<file path="src/rtl/ctrl_pkg.sv">
// Shared encodings for the control pipeline: opcodes, immediate and result
// selects, ALU operations, the per-stage control bundle and the div FSM states.
package ctrl_pkg;

    localparam logic [6:0] OP_LW  = 7'b0000011;
    localparam logic [6:0] OP_SW  = 7'b0100011;
    localparam logic [6:0] OP_R   = 7'b0110011;
    localparam logic [6:0] OP_I   = 7'b0010011;
    localparam logic [6:0] OP_BR  = 7'b1100011;
    localparam logic [6:0] OP_JAL = 7'b1101111;
    localparam logic [6:0] OP_LUI = 7'b0110111;

    localparam logic [6:0] F7_BASE = 7'b0000000;
    localparam logic [6:0] F7_SUB  = 7'b0100000;
    localparam logic [6:0] F7_MEXT = 7'b0000001;

    typedef enum logic [2:0] {
        IMM_I = 3'b000,
        IMM_S = 3'b001,
        IMM_B = 3'b010,
        IMM_J = 3'b011,
        IMM_U = 3'b100
    } imm_src_e;

    typedef enum logic [1:0] {
        RES_ALU = 2'b00,
        RES_MEM = 2'b01,
        RES_PC4 = 2'b10,
        RES_IMM = 2'b11
    } res_src_e;

    localparam logic [3:0] ALU_ADD = 4'b0000;
    localparam logic [3:0] ALU_SUB = 4'b0001;
    localparam logic [3:0] ALU_AND = 4'b0010;
    localparam logic [3:0] ALU_OR  = 4'b0011;
    localparam logic [3:0] ALU_SLT = 4'b0101;

    typedef struct packed {
        logic       reg_write;
        logic       mem_write;
        logic       branch;
        logic       jump;
        logic       alu_src;
        res_src_e   result_src;
        logic [3:0] alu_ctrl;
        logic [2:0] funct3;
    } ctrl_t;

    typedef enum logic {
        DIV_IDLE = 1'b0,
        DIV_BUSY = 1'b1
    } div_state_e;

    // Returns {supported, alu_code} for the base integer funct3 set.
    function automatic logic [4:0] alu_base(
        input logic [2:0] f3,
        input logic       sub
    );
        logic [4:0] r;
        case (f3)
            3'b000:  r = {1'b1, sub ? ALU_SUB : ALU_ADD};
            3'b010:  r = {1'b1, ALU_SLT};
            3'b110:  r = {1'b1, ALU_OR};
            3'b111:  r = {1'b1, ALU_AND};
            default: r = {1'b0, ALU_ADD};
        endcase
        return r;
    endfunction

endpackage

</file>
<file path="src/rtl/ctrl_decode.sv">
// Combinational D-stage decoder: instruction -> control bundle.
// Ports: instr_i in; ctrl_o, imm_src_o, illegal_o out.
module ctrl_decode
    import ctrl_pkg::*;
#(
    parameter bit MEXT_EN = 1'b0
) (
    input  logic [31:0] instr_i,
    output ctrl_t       ctrl_o,
    output imm_src_e    imm_src_o,
    output logic        illegal_o
);

    logic [6:0] op;
    logic [6:0] f7;
    logic [2:0] f3;
    logic [4:0] alu_r;
    logic [4:0] alu_i;
    logic       unused_bits;

    assign op    = instr_i[6:0];
    assign f3    = instr_i[14:12];
    assign f7    = instr_i[31:25];
    assign alu_r = alu_base(f3, f7[5]);
    assign alu_i = alu_base(f3, 1'b0);

    // Register fields are not needed for control.
    assign unused_bits = ^{instr_i[24:15], instr_i[11:7]};

    ctrl_t    c;
    imm_src_e imm;
    logic     ill;

    always_comb begin
        c        = '0;
        imm      = IMM_I;
        ill      = 1'b0;
        c.funct3 = f3;
        case (op)
            OP_LW: begin
                c.reg_write  = 1'b1;
                c.alu_src    = 1'b1;
                c.result_src = RES_MEM;
            end
            OP_SW: begin
                c.mem_write = 1'b1;
                c.alu_src   = 1'b1;
                imm         = IMM_S;
            end
            OP_R: begin
                c.reg_write = 1'b1;
                if (f7 == F7_MEXT) begin
                    if (MEXT_EN) c.alu_ctrl = {1'b1, f3};
                    else         ill = 1'b1;
                end else if (f7 != F7_BASE && f7 != F7_SUB) begin
                    ill = 1'b1;
                end else begin
                    c.alu_ctrl = alu_r[3:0];
                    ill        = ~alu_r[4];
                end
            end
            OP_I: begin
                c.reg_write = 1'b1;
                c.alu_src   = 1'b1;
                c.alu_ctrl  = alu_i[3:0];
                ill         = ~alu_i[4];
            end
            OP_BR: begin
                c.branch   = 1'b1;
                c.alu_ctrl = ALU_SUB;
                imm        = IMM_B;
            end
            OP_JAL: begin
                c.reg_write  = 1'b1;
                c.jump       = 1'b1;
                c.result_src = RES_PC4;
                imm          = IMM_J;
            end
            OP_LUI: begin
                c.reg_write  = 1'b1;
                c.alu_src    = 1'b1;
                c.result_src = RES_IMM;
                imm          = IMM_U;
            end
            default: ill = 1'b1;
        endcase
        // Unsupported encodings must not change architectural state.
        if (ill) begin
            c.reg_write = 1'b0;
            c.mem_write = 1'b0;
            c.branch    = 1'b0;
            c.jump      = 1'b0;
        end
    end

    assign ctrl_o    = c;
    assign imm_src_o = imm;
    assign illegal_o = ill;

endmodule

</file>
<file path="src/rtl/pipe_ctrl_gen.sv">
// Control pipeline D->E->M->W with a multi-cycle div/rem hold in E.
// Ports: clk, reset (async low), hazard inputs, InstrD; staged controls out.
module pipe_ctrl_gen
    import ctrl_pkg::*;
#(
    parameter bit MEXT_EN    = 1'b0,
    parameter int ALU_CTRL_W = 3,
    parameter int DIV_LAT    = 4
) (
    input  logic                  clk,
    input  logic                  reset,
    input  logic                  FlushE,
    input  logic                  StallE,
    input  logic                  branch_taken,
    input  logic [31:0]           InstrD,
    output logic [2:0]            ImmSrcD,
    output logic                  IllegalD,
    output logic                  ALUSrcE,
    output logic                  PCSrcE,
    output logic [1:0]            ResultSrcE,
    output logic [ALU_CTRL_W-1:0] ALUControlE,
    output logic [2:0]            functE,
    output logic [2:0]            functM,
    output logic                  BusyE,
    output logic                  MemWriteM,
    output logic                  RegWriteM,
    output logic                  RegWriteW,
    output logic [1:0]            ResultSrcW
);

    localparam logic [4:0] CNT_LOAD = 5'(DIV_LAT - 1);

    ctrl_t      ctrl_d;
    imm_src_e   imm_d;
    ctrl_t      e_q;
    logic       m_rw_q;
    logic       m_mw_q;
    logic [1:0] m_rs_q;
    logic [2:0] m_f3_q;
    logic       w_rw_q;
    logic [1:0] w_rs_q;
    div_state_e state_q;
    logic [4:0] cnt_q;
    logic       div_e;
    logic       hold;

    ctrl_decode #(
        .MEXT_EN (MEXT_EN)
    ) u_dec (
        .instr_i   (InstrD),
        .ctrl_o    (ctrl_d),
        .imm_src_o (imm_d),
        .illegal_o (IllegalD)
    );

    assign ImmSrcD = imm_d;

    assign div_e = e_q.alu_ctrl[3] & e_q.funct3[2];

    // Busy covers the entry cycle plus all BUSY cycles but the last,
    // giving DIV_LAT-1 held cycles and DIV_LAT cycles in E.
    assign BusyE = (state_q == DIV_IDLE && div_e)
                || (state_q == DIV_BUSY && cnt_q != 5'd1);
    assign hold  = StallE | BusyE;

    always_ff @(posedge clk or negedge reset) begin
        if (!reset) begin
            state_q <= DIV_IDLE;
            cnt_q   <= '0;
        end else if (FlushE) begin
            state_q <= DIV_IDLE;
            cnt_q   <= '0;
        end else begin
            case (state_q)
                DIV_IDLE: begin
                    if (div_e) begin
                        state_q <= DIV_BUSY;
                        cnt_q   <= CNT_LOAD;
                    end
                end
                DIV_BUSY: begin
                    // Stay parked at 1 while stalled so the op is not
                    // re-launched when the FSM would see it again in IDLE.
                    if (cnt_q == 5'd1) begin
                        if (!StallE) state_q <= DIV_IDLE;
                    end else begin
                        cnt_q <= cnt_q - 5'd1;
                    end
                end
                default: state_q <= DIV_IDLE;
            endcase
        end
    end

    always_ff @(posedge clk or negedge reset) begin
        if (!reset) begin
            e_q    <= '0;
            m_rw_q <= 1'b0;
            m_mw_q <= 1'b0;
            m_rs_q <= '0;
            m_f3_q <= '0;
            w_rw_q <= 1'b0;
            w_rs_q <= '0;
        end else begin
            if (FlushE)     e_q <= '0;
            else if (!hold) e_q <= ctrl_d;
            if (hold) begin
                m_rw_q <= 1'b0;
                m_mw_q <= 1'b0;
                m_rs_q <= '0;
                m_f3_q <= '0;
            end else begin
                m_rw_q <= e_q.reg_write;
                m_mw_q <= e_q.mem_write;
                m_rs_q <= e_q.result_src;
                m_f3_q <= e_q.funct3;
            end
            w_rw_q <= m_rw_q;
            w_rs_q <= m_rs_q;
        end
    end

    assign ALUSrcE     = e_q.alu_src;
    assign PCSrcE      = (e_q.branch & branch_taken) | e_q.jump;
    assign ResultSrcE  = e_q.result_src;
    assign ALUControlE = e_q.alu_ctrl[ALU_CTRL_W-1:0];
    assign functE      = e_q.funct3;
    assign functM      = m_f3_q;
    assign MemWriteM   = m_mw_q;
    assign RegWriteM   = m_rw_q;
    assign RegWriteW   = w_rw_q;
    assign ResultSrcW  = w_rs_q;

endmodule

</file>
<file path="config.mk">
export PLATFORM = asap7
export DESIGN_NAME = pipe_ctrl_gen
export DESIGN_NICKNAME = d
export VERILOG_FILES = /design/src/rtl/ctrl_pkg.sv /design/src/rtl/ctrl_decode.sv /design/src/rtl/pipe_ctrl_gen.sv
export SDC_FILE = /design/constraint.sdc
export NUM_CORES = 1
export LEC_CHECK = 0
export BUFFER_PORTS_ARGS = -buffer_cell BUFx2_ASAP7_75t_R
export CAP_MARGIN = 30
export CORE_MARGIN = 0.75
export CORE_UTILIZATION = 46
export CORNER = BC
export DETAILED_ROUTE_END_ITERATION = 6
export PLACE_DENSITY = 0.77
export SLEW_MARGIN = 0
export SYNTH_ARGS = -nofsm -noshare
export SYNTH_HDL_FRONTEND = slang
export SYNTH_SLANG_ARGS = --single-unit
</file>
<file path="constraint.sdc">
# times in ps, capacitances in fF
create_clock -name clk -period 150 [get_ports clk]
set_input_delay 15 -clock clk [delete_from_list [all_inputs] [get_ports clk]]
set_output_delay 15 -clock clk [all_outputs]
set_load 5 [all_outputs]
</file>
Word level (Yosys, flattened, before mapping) --
Index checks and enable logic that the tools add are counted.
Word-level totals: output and inout port bits 23, bits in registers 30, input port bits 37, logic and storage cells 83
Operators by class: bitwise operators 7, $add $sub $neg 1, reductions and logical operators 10, multiplexer cells 32, equal/unequal tests 17
Operator list (count):
- case mux 5 bit (4 select lines) | 2
- 2-to-1 mux 14 bit | 2
- equality test 7 x 6 -> 1 bit, second input constant | 3
- 2-to-1 mux 5 bit | 3
- equality test 7 bit, second input constant | 2
- 2-to-1 mux 1 bit | 14
- 2-to-1 mux 4 bit | 3
- case mux 3 bit (4 select lines) | 1
- case mux 4 bit (3 select lines) | 1
- case mux 5 bit (2 select lines) | 1
- OR reduction 5 bit | 2
- equality test 7 x 1 -> 1 bit, second input constant | 1
- equality test 7 x 2 -> 1 bit, second input constant | 1
- equality test 7 x 5 -> 1 bit, second input constant | 1
- != test 7 x 6 -> 1 bit, second input constant | 1
- nonzero test 7 bit | 1
- equality test 3 bit, second input constant | 2
- != test 3 bit, second input constant | 2
- case mux 2 bit (3 select lines) | 1
- equality test 5 x 1 -> 1 bit, second input constant | 1
- != test 5 x 1 -> 1 bit, second input constant | 1
- subtractor 5 x 1 -> 5 bit, second input constant | 1
- OR reduction 4 bit | 1
- equality test 3 x 2 -> 1 bit, second input constant | 1
- 12 further kinds | 18

Logic depth before layout (Yosys ltp) --
Gate-level depths: netlist of run 1.
depth in word-level cells 9, gate-level depth with buffers 5, mapped depth without buffers 5

Hierarchy --
A second synthesis of run 1 with hierarchy kept.
Second synthesis, totals: cells, all modules 215, area, all modules 27.950 um2
By module, submodules not included:
- pipe_ctrl_gen | sequential area each 11.372 um2, area an instance 23.445 um2, times used 1, cells each 164
- ctrl_decode | sequential area each 0.000 um2, area an instance 4.505 um2, times used 1, cells each 51

Worst setup path after synthesis of run 1 --
OpenSTA, ideal clock, no wires.
path kind register to register, start point reg cnt_q[1], end point reg e_q, in the netlist ALUSrcE, required time 144.2 ps, period minus slack after synthesis 168.8 ps, arrival time 163.0 ps, setup time 5.8 ps, path slack -18.8 ps, stages on the path, launching flop included 6, path buffers 0, path through DFFASRHQNx1 -> AND3x1 -> AO31x2 -> INVx5 -> OA21x2 -> AO32x1
Between the ends: cells in the longest elaborated chain, start to end 5
Ends and longest elaborated chain:
- from (decl) | line pipe_ctrl_gen.sv:43 | logic [4:0] cnt_q;
- from (signal assigned) | line pipe_ctrl_gen.sv:87 | cnt_q <= cnt_q - 5'd1;
- != test 5 x 1 -> 1 bit | line pipe_ctrl_gen.sv:63 | || (state_q == DIV_BUSY && cnt_q != 5'd1);
- logical AND 1 bit | line pipe_ctrl_gen.sv:63
- logical OR 1 bit | line pipe_ctrl_gen.sv:63
- named net BusyE | line pipe_ctrl_gen.sv:24 | output logic BusyE,
- bitwise OR 1 bit | line pipe_ctrl_gen.sv:64 | assign hold = StallE | BusyE;
- != test 2 bit (no line)
- to (signal assigned) | line pipe_ctrl_gen.sv:106 | else if (!hold) e_q <= ctrl_d;
- to (decl) | line pipe_ctrl_gen.sv:35 | ctrl_t e_q;
The timed path passes the listed nets, and every way through them passes these cells. A chain may end at the register's enable or synchronous reset.

Worst setup path in the final report of run 1 --
start point reg cnt_q[2], end point out BusyE
Between the ends: cells in the longest elaborated chain, start to end 3
Ends and longest elaborated chain (line):
- != test 5 x 1 -> 1 bit | pipe_ctrl_gen.sv:63
- logical AND 1 bit | pipe_ctrl_gen.sv:63
- logical OR 1 bit | pipe_ctrl_gen.sv:63
- to (decl) | pipe_ctrl_gen.sv:24
Every way passes these cells.

==> reports/results.ini, run 1 <==
[grt]
grt_use_total_pct = 7.22
grt_pass1_vias = 1589
grt-ovfl-total = 0
grt_pass1_wl_um = 644
grt_max_degree = 30

[synthesis]
ys_seq_elements = 29
synth-seq-area-share_pct = 48.5
syn_area_per_cell_um2 = 0.138
yosysUniqueCellTypes = 27
yosys-top-cells-area = DFFASRHQNx1, INVx1, AND3x1, AO21x1, AND2x2
synth_xor_xnor_area_share_pct = 2.12
yosys.area.top_type_share_pct = 48.5
postSynthCellCount = 164
synthFlopType = DFFASRHQNx1
synth_compound_area_share_pct = 17.4
yosys_warnings = 1
synth_comb_area_leader = simple AND/OR/NAND/NOR gates
ys_async_sr_fraction_pct = 100
synth_simple_gate_area_share_pct = 21.4
syn_area_um2 = 22.7
synthAdderAreaFrac_pct = 0
synth_top_area_cell = DFFASRHQNx1

[place]
hpwl_um = 320
gp_congestion = 0.538
numPortBuffers = 44
place_area_um2 = 28.7
dpl_worst_slack_ps = -10.8

[cells_and_area]
diodes = 0
multi_input_area_um2 = 9.30
fill_cells = 260
layout-drive-gt1-share_pct = 38.4
fin_area_um2 = 30.0
fin_nets = 286
seq_area_um2 = 11.0
area_delta_synth_final_pct = 32.5

[pwr]
intPower_mw = 0.293
comb_power_share_pct = 18.2
power_switching_mw = 0.159
p_seq_share_pct = 36.9
switching_share_pct = 35.1
total_power_mw = 0.452
peakVddDrop_uv = 3180
leakage_nw = 15.6
pwr-share-clk_pct = 44.8
power_density_mw_per_mm2 = 15000

[setup_path]
worst-path-stages = 4
path_buf_inv = 2
path_class = reg -> out
slowest_delay_ps = 46
reg2reg_to = e_q[11]
critPathSlowestCell = DFFASRHQNx1
critPathLaunchType = register
r2r_slack_ps = -16
worstRegToRegCells = 6
endpoint = BusyE
critPathTopFamily = flip-flops
path_max_fanout = 3
cp-startpoint = cnt_q[2]
arrival_ps = 152
cp.required_ps = 135
regToRegStartpoint = cnt_q[2]
worstPathCellList = AND3x1 > AO31x2 > INVx5 > BUFx6f
end_kind = output pin

[sta]
worst_hold_slack_ps = -1.65
final-hold-violation-count = 3
drv_slew = 0
max_freq_mhz = 5990
setup_viol = 22
finalClockSkew_ps = 2.50
setup_ws_ps = -16.9
worst_slew_pin_slew_ps = 96.8
slew_headroom_pct = 69.7
rsz0062_at_grt = true
period_needed_ps = 167
min_period_over_period_pct = 111
fin_setup_tns_ps = -267

[clock_tree]
cts_tree = built
cts_made_buffers = 5
h-tree-depth = 2
worstSkewPairLatency_ps = 36
cts_root_buffer = BUFx2
cts_sinks = 29
clkSlewWorstSetupHoldPaths_ps = 21
cts_buffer_depth = 2

[run]
drv_cap = 0

[run_status]
status = finished, violations left
violations = hold timing, setup timing

[route]
drtAntennaViolNets = 0
wl_per_cell_um = 1.32
firstDrtPassIters = 4
vias = 1715
route.detailed.drc = 0
vias_per_cell = 5.72
drt_iter0_drc = 16
wl_um = 396

[die]
rows = 25
io_pins = 60
initial_core_util_pct = 48.2
coreArea_um2 = 47.0
die_h_um = 8.52
die_area_um2 = 72.6
die_x_um = 8.52

[worst_hold_path]
min_path_type = in -> async

[power by group through the flow]
stage / Combinational (mW) / Sequential, mW / Clock, mW
after global placement: 0.0786 / 0.172 / 0
after detailed placement: 0.0791 / 0.172 / 0
final: 0.0823 / 0.167 / 0.202
after CTS: 0.0822 / 0.167 / 0.205
after floorplan: 0.0490 / 0.172 / 0
after global routing: 0.0870 / 0.167 / 0.214
[cells in the final DEF (no fill, tap or decap), drive strengths merged, types with 3 or more instances in the layout]
cell type / synthesis / layout
AND2: 10 / 10
AND3: 14 / 14
AND4: 7 / 7
AO21: 11 / 11
AO22: 3 / 3
AO32: 7 / 7
BUF: 11 / 67
DFFASRHQN: 29 / 29
INV: 34 / 36
NAND2: 4 / 4
NOR2: 7 / 7
OA21: 3 / 3
OA211: 4 / 4
OR2: 3 / 3
OR4: 3 / 3
TIEHI: 1 / 29
XNOR2: 3 / 3
[layer usage]
layer	GRT usage, %	part of all wire (%)	vias to the layer above	wire, µm
M5	3.60	4.5	0	18
M6	0	0	0	0
M3	14.8	49	91	193
M2	14.5	37	912	146
M1	-	-	690	-
M7	0	0	-	0
M4	2.31	9.6	22	38
[cell type report]
class,instances,area share [%]
clock buffers,6,1.99
clock inverters,2,0.485
inverters,34,5.14
multi-input cells,89,31.0
flip-flops and latches,29,36.6
well taps,50,4.85
tie cells,29,4.22
repair buffers,61,15.8
[timing repair]
action / CTS / global route
hold buffers: 5 / 0
pin swaps: 3 / 1
gates resized for setup: 5 / 1
endpoints found under the hold margin: 34 / 0
setup buffers: 1 / 0
endpoints found under the setup margin: 21 / 23
gates cloned: 0 / 0
[sequential cells by signal, indices dropped and copies added (netlist names), 2 cells and up]
name,count
ALUControlE,3
ResultSrcE,2
ResultSrcW,2
cnt_q,5
e_q,4
functE,3
functM,3
m_rs_q,2
[Yosys cell counts, types with 4 or more instances]
master        n
NAND2x1       4
AND3x1       14
DFFASRHQNx1  29
BUFx2        10
AO21x1       11
INVx1        33
AND2x2       10
AND4x1        7
OA211x2       4
NOR2x1        7
AO32x1        7
[cells by family (layout without fill, tap and decap cells)]
kind of cell              count (synthesis)  count (layout)
AOI/OAI and AO/OA                        34              34
and+or+nand+nor                          52              52
xor gates and xnor gates                  3               3
buffers and inverters                    45             103
DFF                                      29              29
other                                     1              29
[how the worst min path moves through the flow]
| stage | startpoint | depth (start not counted) | slack [ps] | endpoint |
|---|---|---|---|---|
| after detailed placement | m_rs_q[1] | 1 | 31 | ResultSrcW[1] |
| after global routing | reset | 2 | 0.5 | e_q[11] |
| after global placement | m_rs_q[0] | 1 | 31 | ResultSrcW[0] |
| after floorplan | reset | 0 | -2 | ALUControlE[0] |
| final | reset | 2 | -2 | ALUControlE[0] |
| after CTS | reset | 2 | 1 | ALUControlE[0] |
[worst reg2reg max path, delay by kind of cell, from the launching register on]
| kind | cells | stage delay, ps |
|---|---|---|
| and+or+nand+nor | 2 | 34 |
| AOI/OAI and AO/OA | 2 | 36 |
| DFF | 1 | 46 |
| buffers and inverters | 2 | 36 |
[through the flow]
step	utilization [%]	hold slack, ps	instances
final	63.9	-1.65	300
after global placement	61.1	31.1	286
after global routing	63.9	0.508	300
after CTS	63.9	1.26	300
after floorplan	-	-1.90	192
after detailed placement	61.1	31.4	286
No activity file was read; power rests on OpenSTA's default activity.
==> run 2, diff against run 1 <==
--- a/config.mk
+++ b/config.mk
@@ -5,13 +5,14 @@
 export SDC_FILE = /design/constraint.sdc
 export NUM_CORES = 1
 export LEC_CHECK = 0
-export BUFFER_PORTS_ARGS = -buffer_cell BUFx2_ASAP7_75t_R
 export CAP_MARGIN = 30
 export CORE_MARGIN = 0.75
-export CORE_UTILIZATION = 46
+export CORE_UTILIZATION = 50
 export CORNER = BC
 export DETAILED_ROUTE_END_ITERATION = 6
-export PLACE_DENSITY = 0.77
+export DONT_BUFFER_PORTS = 1
+export GPL_ROUTABILITY_DRIVEN = 0
+export PLACE_DENSITY = 0.7
 export SLEW_MARGIN = 0
 export SYNTH_ARGS = -nofsm -noshare
 export SYNTH_HDL_FRONTEND = slang
==> run 2 against run 1 <==
The flow finishes with violations (setup timing). Critical path type unchanged. Clock skew decreased by 0.45 ps. Worst setup slack improved by 0.42 ps. Utilization increased by 0.88 points. Critical endpoint unchanged. Count of clock-buffer cells in the layout up 1. Sequential power hardly changed. Maximum frequency increased by 0.25%. Routed wire length increased by 11%. Via count is 3.9% lower. Die area down 6.6%. Highest routed layer unchanged.
==> reports/results.ini, run 2 (synthesis results as in run 1) <==
[run_status]
status = finished, violations left
violations = setup timing

[setup_path]
path_max_fanout = 3  ; unchanged
end_kind = output pin
arrival_ps = 151  ; about the same
slowest_delay_ps = 46  ; about the same
path_class = reg -> out
critPathSlowestCell = DFFASRHQNx1
cp.required_ps = 135  ; about the same
critPathLaunchType = register
worstPathCellList = AND3x1 > AO31x2 > INVx5 > BUFx6f
r2r_slack_ps = -14  ; +2 ps

[cells_and_area]
area_delta_synth_final_pct = 23.9
diodes = 0  ; unchanged
fin_area_um2 = 28.1  ; -6.5%
reg_top3 = cnt_q x5, e_q x4
layout_common_cells = INVx1, DFFASRHQNx1, TIEHIx1
layout-drive-gt1-share_pct = 31.5  ; -6.9 points
final_common_cell = INVx1
fill_cells = 242  ; -6.9%
regMostFlops = cnt_q
largest_reg_flops = 5  ; unchanged
fin_nets = 256  ; -10%

[clock_tree]
h-tree-depth = 2  ; unchanged
cts_tree = built
cts_buffer_depth = 2  ; unchanged
worstSkewPairLatency_ps = 35  ; about the same
cts_made_buffers = 5  ; unchanged
clkSlewWorstSetupHoldPaths_ps = 19  ; -2 ps
cts_root_buffer = BUFx2
cts_sinks = 29  ; unchanged

[sta]
final-hold-violation-count = 0  ; -3
slew_headroom_pct = 70.2  ; +0.45 points
rsz0062_at_grt = true
period_needed_ps = 166  ; -0.423 ps
worst_slew_pin_slew_ps = 95.4  ; -1.43 ps
fin_setup_tns_ps = -233  ; +33.5 ps
min_period_over_period_pct = 111  ; -0.28 points
max_freq_mhz = 6010  ; +0.25%
drv_slew = 0  ; unchanged
setup_viol = 22  ; unchanged
finalClockSkew_ps = 2.05  ; -0.448 ps
setup_ws_ps = -16.5  ; +0.423 ps
worst_hold_slack_ps = 1.19  ; +2.84 ps

[die]
io_pins = 60  ; unchanged
coreArea_um2 = 43.4  ; -7.7%
die_area_um2 = 67.8  ; -6.6%
initial_core_util_pct = 52.3  ; +4.0 points
rows = 24  ; -4.0%
die_h_um = 8.24  ; -3.4%
die_x_um = 8.24  ; -3.4%

[route]
route.detailed.drc = 0  ; unchanged
drt_iter0_drc = 30  ; +14
vias_per_cell = 6.17  ; +8.0%
firstDrtPassIters = 2  ; -2
wl_per_cell_um = 1.64  ; +24%
drtAntennaViolNets = 0  ; unchanged
vias = 1648  ; -3.9%
wl_um = 438  ; +11%

[worst_hold_path]
min_path_type = in -> reg

[grt]
grt_use_total_pct = 8.59  ; +1.4 points
grt_pass1_wl_um = 723  ; +12%
grt_pass1_vias = 1632  ; +2.7%
grt_max_degree = 30  ; unchanged
grt-ovfl-total = 0  ; unchanged

[run]
drv_cap = 0  ; unchanged

[place]
hpwl_um = 310  ; -3.3%
numPortBuffers = 0  ; -100%
dpl_worst_slack_ps = -7.72  ; +3.09 ps
place_area_um2 = 25.2  ; -12%

[pwr]
peakVddDrop_uv = 3360  ; +5.6%
power_density_mw_per_mm2 = 14600  ; -3.1%
leakage_nw = 14.8  ; -4.9%

run 2: through the flow:
step           power (mW)  instances  utilization (%)
6_report            0.409        267             64.8
5_1_grt             0.426        267             64.8
2_1_floorplan       0.221        192                -
3_5_place_dp        0.219        237             58.1
3_3_place_gp        0.218        237             58.1
4_1_cts             0.410        264             64.2
run 2: repair_timing:
action / in CTS / in global routing
hold buffers: 17 / 3
gates cloned: 1 / 0
resized for setup: 14 / 1
endpoints found under the setup margin: 21 / 22
hold endpoints to repair: 50 / 3
setup buffers: 2 / 0
pin swaps: 7 / 2
run 2: report_power, final:
group / total, mW / internal (mW) / switching (mW)
clock: 0.175 / 0.0830 / 0.0923
sequential: 0.167 / 0.166 / 0.000999
combinational: 0.0669 / 0.0234 / 0.0435
total: 0.409 / 0.273 / 0.137
run 2: final cells by class:
type	count	area, µm²	area share, %
flip-flops and latches	29	11.0	39.1
repair buffers	31	2.83	10.1
tie cells	29	1.27	4.51
multi-input cells	89	9.46	33.7
clock buffers	7	0.612	2.18
inverters	34	1.55	5.50
well taps	48	1.40	4.98
run 2: critical path, delay by kind of cell, from the launching register on:
family / cells / cell delay [ps]
flip-flops: 1 / 46
AND/OR/NAND/NOR: 1 / 25
AO/OA/AOI/OAI: 1 / 24
buffers and inverters: 2 / 20
run 2: path summary, 6_finish.rpt:
kind	startpoint	to	cells after the start
max reg2reg	cnt_q[1]	ALUControlE[1]	5
min	InstrD[5]	ALUSrcE	3
max in group asynchronous	reset	ALUControlE[0]	2
min in group asynchronous	reset	cnt_q[2]	2
max	cnt_q[1]	BusyE	4
min reg2reg	m_rs_q[1]	ResultSrcW[1]	1
run 2: metal layers:
| metal | up-vias | part of all wire, % | GRT usage [%] | wire [µm] |
|---|---|---|---|---|
| M1 | 629 | - | - | - |
| M2 | 873 | 34 | 17.4 | 150 |
| M3 | 122 | 48 | 16.5 | 212 |
| M4 | 24 | 13 | 4.61 | 55 |
| M5 | 0 | 4.6 | 3.82 | 20 |
| M6 | 0 | 0 | 0 | 0 |
| M7 | - | 0 | 0 | 0 |
